Note: the PDK is modified. The flow below ran on IHP SG13G2 with a modified .lib file, in which the cells' delays, pin capacitances and power were randomly rescaled. The results are therefore not those of the original IHP SG13G2. The other PDK files (.lef, .gds, wire RC) are unchanged.

File: config.mk
export PLATFORM = ihp-sg13g2
export DESIGN_NAME = w_stage
export DESIGN_NICKNAME = d
export VERILOG_FILES = /design/src/rtl/w_stage_pkg.sv /design/src/rtl/w_regfile.sv /design/src/rtl/w_stage.sv
export SDC_FILE = /design/constraint.sdc
export NUM_CORES = 2
export LEC_CHECK = 0
export ABC_AREA = 1
export BUFFER_PORTS_ARGS = -buffer_cell sg13g2_buf_4
export CAP_MARGIN = 20
export CELL_PAD_IN_SITES_DETAIL_PLACEMENT = 0
export CELL_PAD_IN_SITES_GLOBAL_PLACEMENT = 2
export CORE_MARGIN = 35
export CORE_UTILIZATION = 36
export CTS_CLUSTER_DIAMETER = 200
export CTS_CLUSTER_SIZE = 5
export DETAILED_ROUTE_END_ITERATION = 8
export GPL_TIMING_DRIVEN = 0
export LIB_FILES = /design/modified/sg13g2_stdcell_typ_1p20V_25C.lib
export PLACE_DENSITY_LB_ADDON = 0.1
export SLEW_MARGIN = 25
export SYNTH_ARGS = -nofsm -noshare
export SYNTH_HDL_FRONTEND = slang
export SYNTH_SLANG_ARGS = --single-unit
File: constraint.sdc
create_clock -name clk -period 2.6 [get_ports clk]
set_clock_uncertainty 0.15 [all_clocks]
set_input_delay 0.26 -clock clk [delete_from_list [all_inputs] [get_ports clk]]
set_output_delay 0.26 -clock clk [all_outputs]
set_load 0.01 [all_outputs]
File: src/rtl/w_stage_pkg.sv
// Shared widths and debug-FSM state encoding for the writeback stage.
package w_stage_pkg;
  localparam int XLEN      = 32;
  localparam int REG_COUNT = 32;
  localparam int REG_SEL_W = 5;
  localparam int INSTRET_W = 64;

  typedef enum logic [1:0] {
    ST_RUN  = 2'd0,
    ST_HALT = 2'd1,
    ST_STEP = 2'd2
  } state_t;
endpackage

File: src/rtl/w_regfile.sv
// Integer register file: two combinational read ports, one write port, x0 hardwired to zero.
module w_regfile
  import w_stage_pkg::*;
(
  input  logic                 clk,
  input  logic                 rst_n,
  input  logic                 i_we,
  input  logic [REG_SEL_W-1:0] i_waddr,
  input  logic [XLEN-1:0]      i_wdata,
  input  logic [REG_SEL_W-1:0] i_raddr1,
  input  logic [REG_SEL_W-1:0] i_raddr2,
  output logic [XLEN-1:0]      o_rdata1,
  output logic [XLEN-1:0]      o_rdata2
);

  logic [XLEN-1:0] r_regs [REG_COUNT];

  // NOTE: the array is reset because architectural state must clear on reset;
  // this rules out a RAM macro, so the file is built from flops.
  always_ff @(posedge clk or negedge rst_n) begin
    if (!rst_n) begin
      for (int i = 0; i < REG_COUNT; i++) r_regs[i] <= '0;
    end else if (i_we && (i_waddr != '0)) begin
      r_regs[i_waddr] <= i_wdata;
    end
  end

  assign o_rdata1 = (i_raddr1 == '0) ? '0 : r_regs[i_raddr1];
  assign o_rdata2 = (i_raddr2 == '0) ? '0 : r_regs[i_raddr2];

endmodule

File: src/rtl/w_stage.sv
// Writeback stage: commits results to the register file, counts retired instructions
// and runs the RUN/HALT/STEP debug FSM. Define WB_BYPASS_EN for same-cycle read bypass.
module w_stage
  import w_stage_pkg::*;
(
  input  logic                 clk,
  input  logic                 rst_n,
  input  logic                 c_ready,
  input  logic [XLEN-1:0]      cw_pc,
  input  logic [REG_SEL_W-1:0] cw_write_sel,
  input  logic [XLEN-1:0]      cw_result,
  input  logic                 cw_is_wb,
  output logic                 w_ready,
  input  logic [REG_SEL_W-1:0] rs1_sel,
  input  logic [REG_SEL_W-1:0] rs2_sel,
  output logic [XLEN-1:0]      rs1_data,
  output logic [XLEN-1:0]      rs2_data,
  input  logic                 halt_req,
  input  logic                 step_req,
  input  logic                 resume_req,
  output logic                 halted,
  output logic [INSTRET_W-1:0] instret,
  output logic [XLEN-1:0]      last_pc
);

  state_t                r_state;
  state_t                w_next_state;
  logic [INSTRET_W-1:0]  r_instret;
  logic [XLEN-1:0]       r_last_pc;
  logic                  w_we;
  logic [XLEN-1:0]       w_rf_rd1;
  logic [XLEN-1:0]       w_rf_rd2;

  // A commit is accepted whenever c_ready is high, even in HALT: the bundle is already in flight.
  assign w_we = c_ready && cw_is_wb;

  w_regfile u_regfile (
    .clk      (clk),
    .rst_n    (rst_n),
    .i_we     (w_we),
    .i_waddr  (cw_write_sel),
    .i_wdata  (cw_result),
    .i_raddr1 (rs1_sel),
    .i_raddr2 (rs2_sel),
    .o_rdata1 (w_rf_rd1),
    .o_rdata2 (w_rf_rd2)
  );

  // NOTE: sequential state uses non-blocking assignments so every flop samples pre-edge values.
  always_ff @(posedge clk or negedge rst_n) begin
    if (!rst_n) begin
      r_state   <= ST_RUN;
      r_instret <= '0;
      r_last_pc <= '0;
    end else begin
      r_state <= w_next_state;
      if (c_ready) begin
        r_instret <= r_instret + INSTRET_W'(1);
        r_last_pc <= cw_pc;
      end
    end
  end

  // NOTE: next state defaults to the current state first, so no path leaves it unassigned (no latch).
  always_comb begin
    w_next_state = r_state;
    unique case (r_state)
      ST_RUN:  if (halt_req) w_next_state = ST_HALT;
      ST_HALT: begin
        if (resume_req)    w_next_state = ST_RUN;
        else if (step_req) w_next_state = ST_STEP;
      end
      ST_STEP: w_next_state = ST_HALT;
      default: w_next_state = ST_RUN;
    endcase
  end

  assign w_ready = (r_state != ST_HALT);
  assign halted  = (r_state == ST_HALT);
  assign instret = r_instret;
  assign last_pc = r_last_pc;

`ifdef WB_BYPASS_EN
  logic w_hit1;
  logic w_hit2;
  assign w_hit1   = w_we && (cw_write_sel != '0) && (rs1_sel == cw_write_sel);
  assign w_hit2   = w_we && (cw_write_sel != '0) && (rs2_sel == cw_write_sel);
  assign rs1_data = w_hit1 ? cw_result : w_rf_rd1;
  assign rs2_data = w_hit2 ? cw_result : w_rf_rd2;
`else
  assign rs1_data = w_rf_rd1;
  assign rs2_data = w_rf_rd2;
`endif

endmodule

File: ihp-sg13g2_excerpts/config.mk
# From ihp-sg13g2/config.mk (excerpt)
# A value set with ?= is a default, which the design's own settings replace.
export DONT_USE_CELLS += \
sg13g2_lgcp_1 \
sg13g2_sighold \
sg13g2_slgcp_1 \
sg13g2_dfrbp_2
export CORE_MARGIN ?= 17.5
export PLACE_DENSITY ?= 0.65
export MIN_ROUTING_LAYER    ?= Metal2
export MAX_ROUTING_LAYER    ?= Metal5
File: ihp-sg13g2_excerpts/tech.lef
# From ihp-sg13g2/lef/sg13g2_tech.lef (excerpt)
LAYER Metal1
  TYPE ROUTING ;
  DIRECTION HORIZONTAL ;
  PITCH 0.42 ;
  WIDTH 0.16 ;
END Metal1
LAYER Metal2
  TYPE ROUTING ;
  DIRECTION VERTICAL ;
  PITCH 0.48 ;
  WIDTH 0.20 ;
END Metal2
LAYER Metal3
  TYPE ROUTING ;
  DIRECTION HORIZONTAL ;
  PITCH 0.42 ;
  WIDTH 0.20 ;
END Metal3
LAYER Metal4
  TYPE ROUTING ;
  DIRECTION VERTICAL ;
  PITCH 0.48 ;
  WIDTH 0.20 ;
END Metal4
LAYER Metal5
  TYPE ROUTING ;
  DIRECTION HORIZONTAL ;
  PITCH 0.42 ;
  WIDTH 0.20 ;
END Metal5
# From ihp-sg13g2/lef/sg13g2_stdcell.lef (excerpt)
SITE CoreSite
  CLASS CORE ;
  SIZE 0.48 BY 3.78 ;
END CoreSite
File: ihp-sg13g2_excerpts/setRC.tcl
# From ihp-sg13g2/setRC.tcl (excerpt)
# kohm/um and pF/um, for estimates until the routed wires are extracted.
set_layer_rc -layer Metal2 -resistance 2.53519E-03 -capacitance 1.69121E-04
set_layer_rc -layer Metal3 -resistance 1.54329E-03 -capacitance 1.82832E-04
set_layer_rc -layer Metal4 -resistance 6.31424E-04 -capacitance 1.66454E-04
set_layer_rc -layer Metal5 -resistance 6.84051E-04 -capacitance 8.57431E-05
set_wire_rc -signal -resistance 2.07259E-03 -capacitance 1.73072E-04
set_wire_rc -clock -resistance 2.48603E-03 -capacitance 1.44812E-04
File: ihp-sg13g2_excerpts/modified/cells.lib
/* Modified .lib (not the original IHP SG13G2 values) */
/* Excerpt of the modified library that the flow read. Cells: for some kinds of gate, the type with
   the most instances after synthesis. It also covers part of the worst setup path after synthesis.
   Delay tables are given for some arcs of that path, cut to the rows and columns near its slews and
   loads. Further tables are examples, with their first few index points only. Everything else is
   left out. */
/* /design/modified/sg13g2_stdcell_typ_1p20V_25C.lib (modified) */
library (sg13g2_stdcell_typ_1p20V_25C) {
  delay_model : table_lookup;
  capacitive_load_unit (1,pf);
  leakage_power_unit : "1pW";
  time_unit : "1ns";
  voltage_unit : "1V";
  input_threshold_pct_fall : 50;
  input_threshold_pct_rise : 50;
  nom_voltage : 1.2;
  output_threshold_pct_fall : 50;
  output_threshold_pct_rise : 50;
  slew_lower_threshold_pct_fall : 20;
  slew_lower_threshold_pct_rise : 20;
  slew_upper_threshold_pct_fall : 80;
  slew_upper_threshold_pct_rise : 80;
  power_lut_template (POWER_7x7ds1) {
    variable_1 : input_transition_time;
    variable_2 : total_output_net_capacitance;
  }
  lu_table_template (TIMING_DELAY_7x7ds1) {
    variable_1 : input_net_transition;
    variable_2 : total_output_net_capacitance;
  }
  power_lut_template (passive_POWER_7x1ds1) {
    variable_1 : input_transition_time;
  }
  cell (sg13g2_a21oi_1) {
    area : 9.072;
    cell_leakage_power : 272.455;
    pin (Y) {
      direction : "output";
      function : "!((A1*A2)+B1)";
      max_capacitance : 0.3;
      timing () {
        related_pin : "A1";
        timing_sense : negative_unate;
        timing_type : combinational;
        cell_rise (TIMING_DELAY_7x7ds1) {
          index_1 ("0.0186, 0.0966, 0.174");
          index_2 ("0.001, 0.0234, 0.039");
          values ( \
            "0.0591069, 0.225166, 0.338607", \
            "0.0915362, 0.266064, 0.38004", \
            "0.109288, 0.30045, 0.415876" \
          );
        }
      }
      internal_power () {
        related_pin : "B1";
        rise_power (POWER_7x7ds1) {
          index_1 ("0.0186, 0.0966");
          index_2 ("0.001, 0.0234, 0.039");
          values ( \
            "0.00167563, 0.00200996, 0.00197912", \
            "0.00163122, 0.00182401, 0.00185989" \
          );
        }
      }
    }
    pin (A1) {
      direction : "input";
      capacitance : 0.00286322;
    }
    pin (A2) {
      direction : "input";
      capacitance : 0.00289702;
    }
    pin (B1) {
      direction : "input";
      capacitance : 0.00273438;
    }
  }
  cell (sg13g2_and2_1) {
    area : 9.072;
    cell_leakage_power : 207.791;
    pin (X) {
      direction : "output";
      function : "(A*B)";
      max_capacitance : 0.3;
      timing () {
        related_pin : "A";
        timing_sense : positive_unate;
        timing_type : combinational;
        cell_rise (TIMING_DELAY_7x7ds1) {
          index_1 ("0.0186, 0.0966, 0.174");
          index_2 ("0.001, 0.0234");
          values ( \
            "0.0709383, 0.144538", \
            "0.105381, 0.180022", \
            "0.127984, 0.203509" \
          );
        }
      }
    }
    pin (A) {
      direction : "input";
      capacitance : 0.0033816;
    }
    pin (B) {
      direction : "input";
      capacitance : 0.00337304;
    }
  }
  cell (sg13g2_buf_1) {
    area : 7.2576;
    cell_leakage_power : 271.38;
    pin (X) {
      direction : "output";
      function : "A";
      max_capacitance : 0.3;
    }
    pin (A) {
      direction : "input";
      capacitance : 0.00196915;
    }
  }
  cell (sg13g2_buf_4) {
    area : 14.5152;
    pin (X) {
      direction : "output";
      function : "A";
      max_capacitance : 1.2;
      timing () {
        related_pin : "A";
        timing_sense : positive_unate;
        timing_type : combinational;
        cell_fall (TIMING_DELAY_7x7ds1) {
          index_1 ("0.0186, 0.0966, 0.174");
          index_2 ("0.001, 0.0936, 0.156");
          values ( \
            "0.0655668, 0.132978, 0.170162", \
            "0.104837, 0.173308, 0.210656", \
            "0.130751, 0.201412, 0.238727" \
          );
        }
      }
    }
    pin (A) {
      direction : "input";
      capacitance : 0.00322087;
    }
  }
  cell (sg13g2_dfrbpq_1) {
    area : 48.9888;
    cell_leakage_power : 939.349;
    pin (Q) {
      direction : "output";
      function : "IQ";
      max_capacitance : 0.3;
      timing () {
        related_pin : "CLK";
        timing_sense : non_unate;
        timing_type : rising_edge;
        cell_rise (TIMING_DELAY_7x7ds1) {
          index_1 ("0.0186, 0.0966, 0.174");
          index_2 ("0.001, 0.0234, 0.039, 0.0648");
          values ( \
            "0.201642, 0.285807, 0.341685, 0.434397", \
            "0.250109, 0.335016, 0.391043, 0.483293", \
            "0.283222, 0.367973, 0.423986, 0.516222" \
          );
        }
      }
    }
    pin (CLK) {
      direction : "input";
      capacitance : 0.00368367;
      internal_power () {
        rise_power (passive_POWER_7x1ds1) {
          index_1 ("0.0186, 0.0966, 0.174");
          values ( \
            "0.0124829, 0.0120464, 0.0120762" \
          );
        }
      }
    }
    pin (D) {
      direction : "input";
      capacitance : 0.00188809;
    }
    pin (RESET_B) {
      direction : "input";
      capacitance : 0.00676526;
    }
    ff (IQ,IQN) {
      clear : "RESET_B'";
      clocked_on : "CLK";
      next_state : "D";
    }
  }
  cell (sg13g2_inv_1) {
    area : 5.4432;
    cell_leakage_power : 102.065;
    pin (Y) {
      direction : "output";
      function : "!(A)";
      max_capacitance : 0.3;
      timing () {
        related_pin : "A";
        timing_sense : negative_unate;
        timing_type : combinational;
        cell_rise (TIMING_DELAY_7x7ds1) {
          index_1 ("0.0186, 0.0966, 0.174");
          index_2 ("0.001, 0.0234");
          values ( \
            "0.0217986, 0.0899907", \
            "0.0422234, 0.135022", \
            "0.0524269, 0.170692" \
          );
        }
      }
    }
    pin (A) {
      direction : "input";
      capacitance : 0.00381371;
    }
  }
  cell (sg13g2_mux2_1) {
    area : 18.144;
    cell_leakage_power : 327.631;
    pin (X) {
      direction : "output";
      function : "(!S*A0)+(S*A1)";
      max_capacitance : 0.3;
      timing () {
        related_pin : "A0";
        timing_sense : positive_unate;
        timing_type : combinational;
        cell_rise (TIMING_DELAY_7x7ds1) {
          index_1 ("0.0186, 0.0966, 0.174");
          index_2 ("0.001, 0.0234, 0.039");
          values ( \
            "0.0979808, 0.185564, 0.240616", \
            "0.142025, 0.230021, 0.285192", \
            "0.171996, 0.2611, 0.316449" \
          );
        }
      }
    }
    pin (A0) {
      direction : "input";
      capacitance : 0.0030308;
    }
    pin (A1) {
      direction : "input";
      capacitance : 0.00314422;
    }
    pin (S) {
      direction : "input";
      capacitance : 0.00550484;
    }
  }
  cell (sg13g2_nand2_1) {
    area : 7.2576;
    cell_leakage_power : 143.805;
    pin (Y) {
      direction : "output";
      function : "!(A*B)";
      max_capacitance : 0.3;
    }
    pin (A) {
      direction : "input";
      capacitance : 0.00291479;
    }
    pin (B) {
      direction : "input";
      capacitance : 0.0030079;
    }
  }
  cell (sg13g2_nand2_2) {
    area : 10.8864;
    pin (Y) {
      direction : "output";
      function : "!(A*B)";
      max_capacitance : 0.6;
      timing () {
        related_pin : "A";
        timing_sense : negative_unate;
        timing_type : combinational;
        cell_fall (TIMING_DELAY_7x7ds1) {
          index_1 ("0.0186, 0.0966, 0.174, 0.3294");
          index_2 ("0.001, 0.0468");
          values ( \
            "0.0460799, 0.213288", \
            "0.0807826, 0.282009", \
            "0.100363, 0.341699", \
            "0.126717, 0.435612" \
          );
        }
      }
      timing () {
        related_pin : "B";
        timing_sense : negative_unate;
        timing_type : combinational;
        cell_fall (TIMING_DELAY_7x7ds1) {
          index_1 ("0.0186, 0.0966, 0.174");
          index_2 ("0.001, 0.0468");
          values ( \
            "0.0556761, 0.221087", \
            "0.0952101, 0.282454", \
            "0.117406, 0.334827" \
          );
        }
      }
    }
    pin (A) {
      direction : "input";
      capacitance : 0.00564754;
    }
    pin (B) {
      direction : "input";
      capacitance : 0.00577026;
    }
  }
  cell (sg13g2_nor2_1) {
    area : 7.2576;
    cell_leakage_power : 133.507;
    pin (Y) {
      direction : "output";
      function : "!(A+B)";
      max_capacitance : 0.3;
      internal_power () {
        related_pin : "B";
        rise_power (POWER_7x7ds1) {
          index_1 ("0.0186, 0.0966");
          index_2 ("0.001, 0.0234");
          values ( \
            "0.00210409, 0.00249764", \
            "0.00202551, 0.00225905" \
          );
        }
      }
    }
    pin (A) {
      direction : "input";
      capacitance : 0.00270621;
    }
    pin (B) {
      direction : "input";
      capacitance : 0.00259796;
    }
  }
  cell (sg13g2_nor2b_2) {
    area : 12.7008;
    pin (Y) {
      direction : "output";
      function : "!(A+!B_N)";
      max_capacitance : 0.6;
      timing () {
        related_pin : "A";
        timing_sense : negative_unate;
        timing_type : combinational;
        cell_rise (TIMING_DELAY_7x7ds1) {
          index_1 ("0.0186, 0.0966");
          index_2 ("0.001, 0.0468");
          values ( \
            "0.0390168, 0.211986", \
            "0.0651577, 0.256849" \
          );
        }
      }
    }
    pin (A) {
      direction : "input";
      capacitance : 0.00504777;
    }
    pin (B_N) {
      direction : "input";
      capacitance : 0.00238562;
    }
  }
  cell (sg13g2_nor4_2) {
    area : 21.7728;
    pin (Y) {
      direction : "output";
      function : "!(A+B+C+D)";
      max_capacitance : 0.6;
      timing () {
        related_pin : "D";
        timing_sense : negative_unate;
        timing_type : combinational;
        cell_rise (TIMING_DELAY_7x7ds1) {
          index_1 ("0.0186, 0.0966, 0.174");
          index_2 ("0.001, 0.0468");
          values ( \
            "0.0790777, 0.431691", \
            "0.109902, 0.464224", \
            "0.132601, 0.498902" \
          );
        }
      }
    }
    pin (A) {
      direction : "input";
      capacitance : 0.0051254;
    }
    pin (B) {
      direction : "input";
      capacitance : 0.00508827;
    }
    pin (C) {
      direction : "input";
      capacitance : 0.00504813;
    }
    pin (D) {
      direction : "input";
      capacitance : 0.00492523;
    }
  }
  cell (sg13g2_o21ai_1) {
    area : 9.072;
    cell_leakage_power : 278.608;
    pin (Y) {
      direction : "output";
      function : "!((A1+A2)*B1)";
      max_capacitance : 0.3;
      timing () {
        related_pin : "A1";
        timing_sense : negative_unate;
        timing_type : combinational;
        cell_rise (TIMING_DELAY_7x7ds1) {
          index_1 ("0.0186, 0.0966");
          index_2 ("0.001, 0.0234, 0.039");
          values ( \
            "0.082215, 0.275061, 0.40711", \
            "0.117278, 0.314919, 0.447317" \
          );
        }
      }
    }
    pin (A1) {
      direction : "input";
      capacitance : 0.00407958;
    }
    pin (A2) {
      direction : "input";
      capacitance : 0.00404213;
    }
    pin (B1) {
      direction : "input";
      capacitance : 0.00388365;
    }
  }
  cell (sg13g2_or3_1) {
    area : 12.7008;
    cell_leakage_power : 215.804;
    pin (X) {
      direction : "output";
      function : "(A+B+C)";
      max_capacitance : 0.3;
      timing () {
        related_pin : "A";
        timing_sense : positive_unate;
        timing_type : combinational;
        cell_rise (TIMING_DELAY_7x7ds1) {
          index_1 ("0.0186, 0.0966, 0.174");
          index_2 ("0.001, 0.0234, 0.039");
          values ( \
            "0.0981257, 0.200939, 0.267379", \
            "0.160272, 0.263685, 0.330063", \
            "0.202523, 0.307596, 0.373917" \
          );
        }
      }
    }
    pin (A) {
      direction : "input";
      capacitance : 0.00241263;
    }
    pin (B) {
      direction : "input";
      capacitance : 0.0023507;
    }
    pin (C) {
      direction : "input";
      capacitance : 0.00223486;
    }
  }
  cell (sg13g2_xnor2_1) {
    area : 14.5152;
    cell_leakage_power : 260.988;
    pin (Y) {
      direction : "output";
      function : "!(A^B)";
      max_capacitance : 0.3;
      timing () {
        related_pin : "A";
        timing_sense : non_unate;
        timing_type : combinational;
        cell_rise (TIMING_DELAY_7x7ds1) {
          index_1 ("0.0186, 0.0966, 0.174");
          index_2 ("0.001, 0.0234");
          values ( \
            "0.070171, 0.240475", \
            "0.1057, 0.281972", \
            "0.127771, 0.317813" \
          );
        }
      }
    }
    pin (A) {
      direction : "input";
      capacitance : 0.00579044;
    }
    pin (B) {
      direction : "input";
      capacitance : 0.00524096;
    }
  }
}
# results with the modified .lib
The excerpt's cells in the synthesized netlist --
Cells by type:
- nor2_1 | count 1622, area 11771.8 µm²
- a21oi_1 | count 1436, area 13027.4 µm²
- dfrbpq_1 | count 1090, area 53397.8 µm²
- inv_1 | count 839, area 4566.8 µm²
- buf_1 | count 731, area 5305.3 µm²
- nand2_1 | count 366, area 2656.3 µm²
- o21ai_1 | count 301, area 2730.7 µm²
- xnor2_1 | count 38, area 551.6 µm²
- mux2_1 | count 32, area 580.6 µm²
- and2_1 | count 26, area 235.9 µm²
- nand2_2 | count 14, area 152.4 µm²
- nor2b_2 | count 5, area 63.5 µm²
- nor4_2 | count 3, area 65.3 µm²
- buf_4 | count 2, area 29.0 µm²
- or3_1 | count 1, area 12.7 µm²
- types not in the excerpt (17) | count 1304, area 14850.9 µm²
- total | count 7810, area 109998.0 µm²

Cell delays on the worst setup path before layout --
Ideal clock, no wire load.
Launch: kind reg2reg, clock arrival at the launching flip-flop 0.0000 ns
Arc by arc:
- dfrbpq_1 | pins CLK -> Q, edges rise -> rise, input transition 0.0000 ns, fanout 4, load 0.0257 pF, cell delay 0.2824 ns, arrival at the output 0.2824 ns
- nand2_2 | pins B -> Y, edges rise -> fall, input transition 0.1450 ns, fanout 1, load 0.0049 pF, cell delay 0.1264 ns, arrival at the output 0.4088 ns
- nor2_2 | pins B -> Y, edges fall -> rise, input transition 0.0757 ns, fanout 3, load 0.0118 pF, cell delay 0.1064 ns, arrival at the output 0.5152 ns
- nand2_2 | pins A -> Y, edges rise -> fall, input transition 0.0949 ns, fanout 1, load 0.0049 pF, cell delay 0.0971 ns, arrival at the output 0.6123 ns
- nor2b_2 | pins A -> Y, edges fall -> rise, input transition 0.0686 ns, fanout 2, load 0.0061 pF, cell delay 0.0763 ns, arrival at the output 0.6886 ns
- nand3_1 | pins A -> Y, edges rise -> fall, input transition 0.0662 ns, fanout 1, load 0.0031 pF, cell delay 0.1209 ns, arrival at the output 0.8095 ns
- buf_4 | pins A -> X, edges fall -> fall, input transition 0.0972 ns, fanout 4, load 0.0148 pF, cell delay 0.1152 ns, arrival at the output 0.9247 ns
- nor4_2 | pins D -> Y, edges fall -> rise, input transition 0.0304 ns, fanout 1, load 0.0076 pF, cell delay 0.1344 ns, arrival at the output 1.0591 ns
- buf_8 | pins A -> X, edges rise -> rise, input transition 0.1633 ns, fanout 6, load 0.0227 pF, cell delay 0.1299 ns, arrival at the output 1.1890 ns
- nand2_2 | pins A -> Y, edges rise -> fall, input transition 0.0333 ns, fanout 5, load 0.0170 pF, cell delay 0.1133 ns, arrival at the output 1.3023 ns
- nor4_2 | pins D -> Y, edges fall -> rise, input transition 0.1081 ns, fanout 3, load 0.0143 pF, cell delay 0.2166 ns, arrival at the output 1.5189 ns
- nand2_2 | pins A -> Y, edges rise -> fall, input transition 0.2380 ns, fanout 4, load 0.0185 pF, cell delay 0.2142 ns, arrival at the output 1.7331 ns
- nor3_2 | pins C -> Y, edges fall -> rise, input transition 0.1672 ns, fanout 2, load 0.0084 pF, cell delay 0.1518 ns, arrival at the output 1.8849 ns
- nand2_2 | pins A -> Y, edges rise -> fall, input transition 0.1394 ns, fanout 1, load 0.0048 pF, cell delay 0.1102 ns, arrival at the output 1.9951 ns
- nor3_2 | pins C -> Y, edges fall -> rise, input transition 0.0792 ns, fanout 1, load 0.0051 pF, cell delay 0.1060 ns, arrival at the output 2.1010 ns
- nor2_2 | pins B -> Y, edges rise -> fall, input transition 0.0987 ns, fanout 1, load 0.0019 pF, cell delay 0.0519 ns, arrival at the output 2.1530 ns
End of the path: data arrival time 2.1530 ns, data required time 2.2923 ns, slack 0.1393 ns

# results with the modified .lib
==> results.toml <==
[run_status]
status = "complete, but fails checks"
failed_checks = "max-fanout violations, negative setup slack"

[clocking]
cts_htree_levels = 5
cts_buffer_depth = 4
clkTransAtPathRegs_ps = 20
clk_latency_ps = 480
clock-root-buffer = "buf_16"
cts_buffers = 267
clock-sinks = 1090
tritoncts = "built"

[logic_synthesis]
ys_ff_latch = 1090
seq_area_frac_synth = 0.4854
yosys.cell_types.count = 32
syn_area_mm2 = 0.1100
synth_area_leaders = "dfrbpq_1 49%, a21oi_1 12%, nor2_1 11%"
synthDominantCellAreaShare = 0.4854
yosysWarnings = 1
avgSynthCellArea_um2 = 14.09
synthFlopType = "dfrbpq_1"
yosys.area.top_type = "dfrbpq_1"
syn_inst = 7810
synth_nets = 7896

[route]
wl_per_cell_um = 80.47
ant_nets = 0
viasPerCell = 8.464
vias = 82120
drt_iter0_markers = 15000
wirelength_mm = 780.7
drc = 0
drt_pre_antenna_iters = 8

[worst_setup_path]
crit_fanout = 8
start_kind = "input port"
path_class = "in2out"
cp.arrival_ps = 3050
cp_data_required_time_ps = 2190
cp-end-kind = "output port"

[final_layout]
fillers = 17150
area_delta_synth_final_pct = 42.96
final_common_cell = "nor2_1"
drive_gt1_frac = 0.2041
nets = 9731
final_cell_mix = "1,526 x nor2_1, 1,277 x a21oi_1, 1,166 x buf_1"
fin_area_mm2 = 0.1573
instances_no_fill = 9702

[pwr]
peakVddDrop_mv = 9.077
p_per_area_mw_per_mm2 = 378.3
leakage_nw = 15400

[floorplanning]
coreArea_mm2 = 0.3028
pin_count = 248
rows = 145
floorplan.initialDensity = 0.3633
die_area_mm2 = 0.3879
n_tap_cell = 0
die_h_um = 622.8
die_x_um = 622.8

[place]
post_dp_cell_area_mm2 = 0.1193
gp_congestion = 0.7875
dp_cells = 8886
io_buffer_count = 200
hpwlAfterDp_mm = 633.5

[sta]
drv_fanout = 10
max_freq_ghz = 0.2887
period_needed_ps = 3464
max_slew_margin = 0.5643
slew_violations = 0
rsz0062_at_grt = "yes"
hold_violations = 0
fin_crit_sh = 1.332
finalSetupViolations = 112
fin_ws_ps = -864.1
tightest_slew_ps = 1093

[global_routing]
grt_pass1_vias = 69180
grt_pass1_wl_mm = 938.9
grt-ovfl-total = 0
gr-usage-all-layers = 0.2473
antenna_found_initial = 19
grt_start_max_net_pins = 17

[flow_run]
max_cap_viol_count = 0

[min_path]
hold_class = "in2reg"
-- per-layer routing --
layer   track usage  part of all wire  vias to the layer above  wire [um]
Metal3       0.3794              0.40                     9978     311100
Metal5      0.03731             0.063                        -      49380
Metal1            -                 -                    30760          -
Metal2       0.4455              0.32                    38750     250200
Metal4       0.1415              0.22                     2631     170000
-- worst paths after layout --
check	startpoint	endpoint	slack, ps	depth (start not counted)
worst max-delay path	rs2_sel[1]	rs2_data[29]	-860	13
worst min-delay path	cw_result[13]	u_regfile.r_regs[493]	110	5
worst max register to register	instret[13]	instret[53]	-70	15
worst min register to register	instret[63]	instret[63]	210	1
max in group asynchronous	rst_n	u_regfile.r_regs[444]	20	7
min in group asynchronous	rst_n	u_regfile.r_regs[602]	700	4
-- synthesized netlist by cell type (9+ instances only) --
library cell	n
a21o_1	324
a21oi_1	1436
a221oi_1	191
a22oi_1	240
and2_1	26
buf_1	731
dfrbpq_1	1090
inv_1	839
mux2_1	32
nand2_1	366
nand2_2	14
nand2b_1	48
nand3_1	41
nand3b_1	19
nand4_1	9
nor2_1	1622
nor2b_1	27
nor3_1	326
nor3_2	10
nor4_1	44
o21ai_1	301
xnor2_1	38
xor2_1	13
-- layout make-up --
class	count	area, um^2	area share
inverter	839	4772	0.03034
buffer	732	12330	0.07837
timing repair buffer	1570	24720	0.1572
clock buffer	273	12380	0.07874
multi-input combinational	5145	49240	0.3131
antenna	53	288.5	0.001834
sequential	1090	53530	0.3404
-- stage by stage --
step | worst slack (ps) | utilization | hold slack, ps | power, mW | TNS (ps)
after floorplan | 139.3 | - | 179.9 | 32.01 | 0
final | -864.1 | 0.5193 | 114.9 | 59.49 | -25870
after global placement | -8820 | 0.3729 | 199.1 | 37.07 | -9058960
after detailed placement | -3317 | 0.3940 | 211.2 | 36.76 | -715070
after CTS | -691.4 | 0.4858 | 9.309 | 57.67 | -33440
after global routing | -672.2 | 0.5186 | 33.33 | 59.83 | -21800
-- power by group --
part           internal, mW  total (mW)  switching (mW)
logic                  3.03        9.31            6.28
registers              28.4        29.8            1.44
clock network          13.1        20.4            7.26
-- critical path, stage by stage --
cell and delay [ps]:
buf_8 70, inv_8 50, buf_8 100, buf_16 90, buf_8 90, buf_8 110, buf_8 110, buf_8 110
o21ai_1 150, nand3b_1 500, a22oi_1 640, a22oi_1 540, buf_4 200
-- registers in the layout, summed over array words and instances (netlist names) --
name / cells
u_regfile.r_regs: 992
instret: 64
last_pc: 32
r_state: 2
-- logic make-up after synthesis --
group           share of synthesized area
compound gates                     0.2297
xor+xnor                         0.006730
buf+inv                           0.09066
flops                              0.4854
mux                              0.005278
simple gates                       0.1822
-- repair_timing --
action / CTS / global route
setup endpoints to repair: 410 / 434
pin swaps: 228 / 373
hold buffers: 65 / 0
endpoints found under the hold margin: 130 / 0
setup buffers: 143 / 306
gates resized for setup: 2159 / 950
Power figures use the tool's default switching activity.
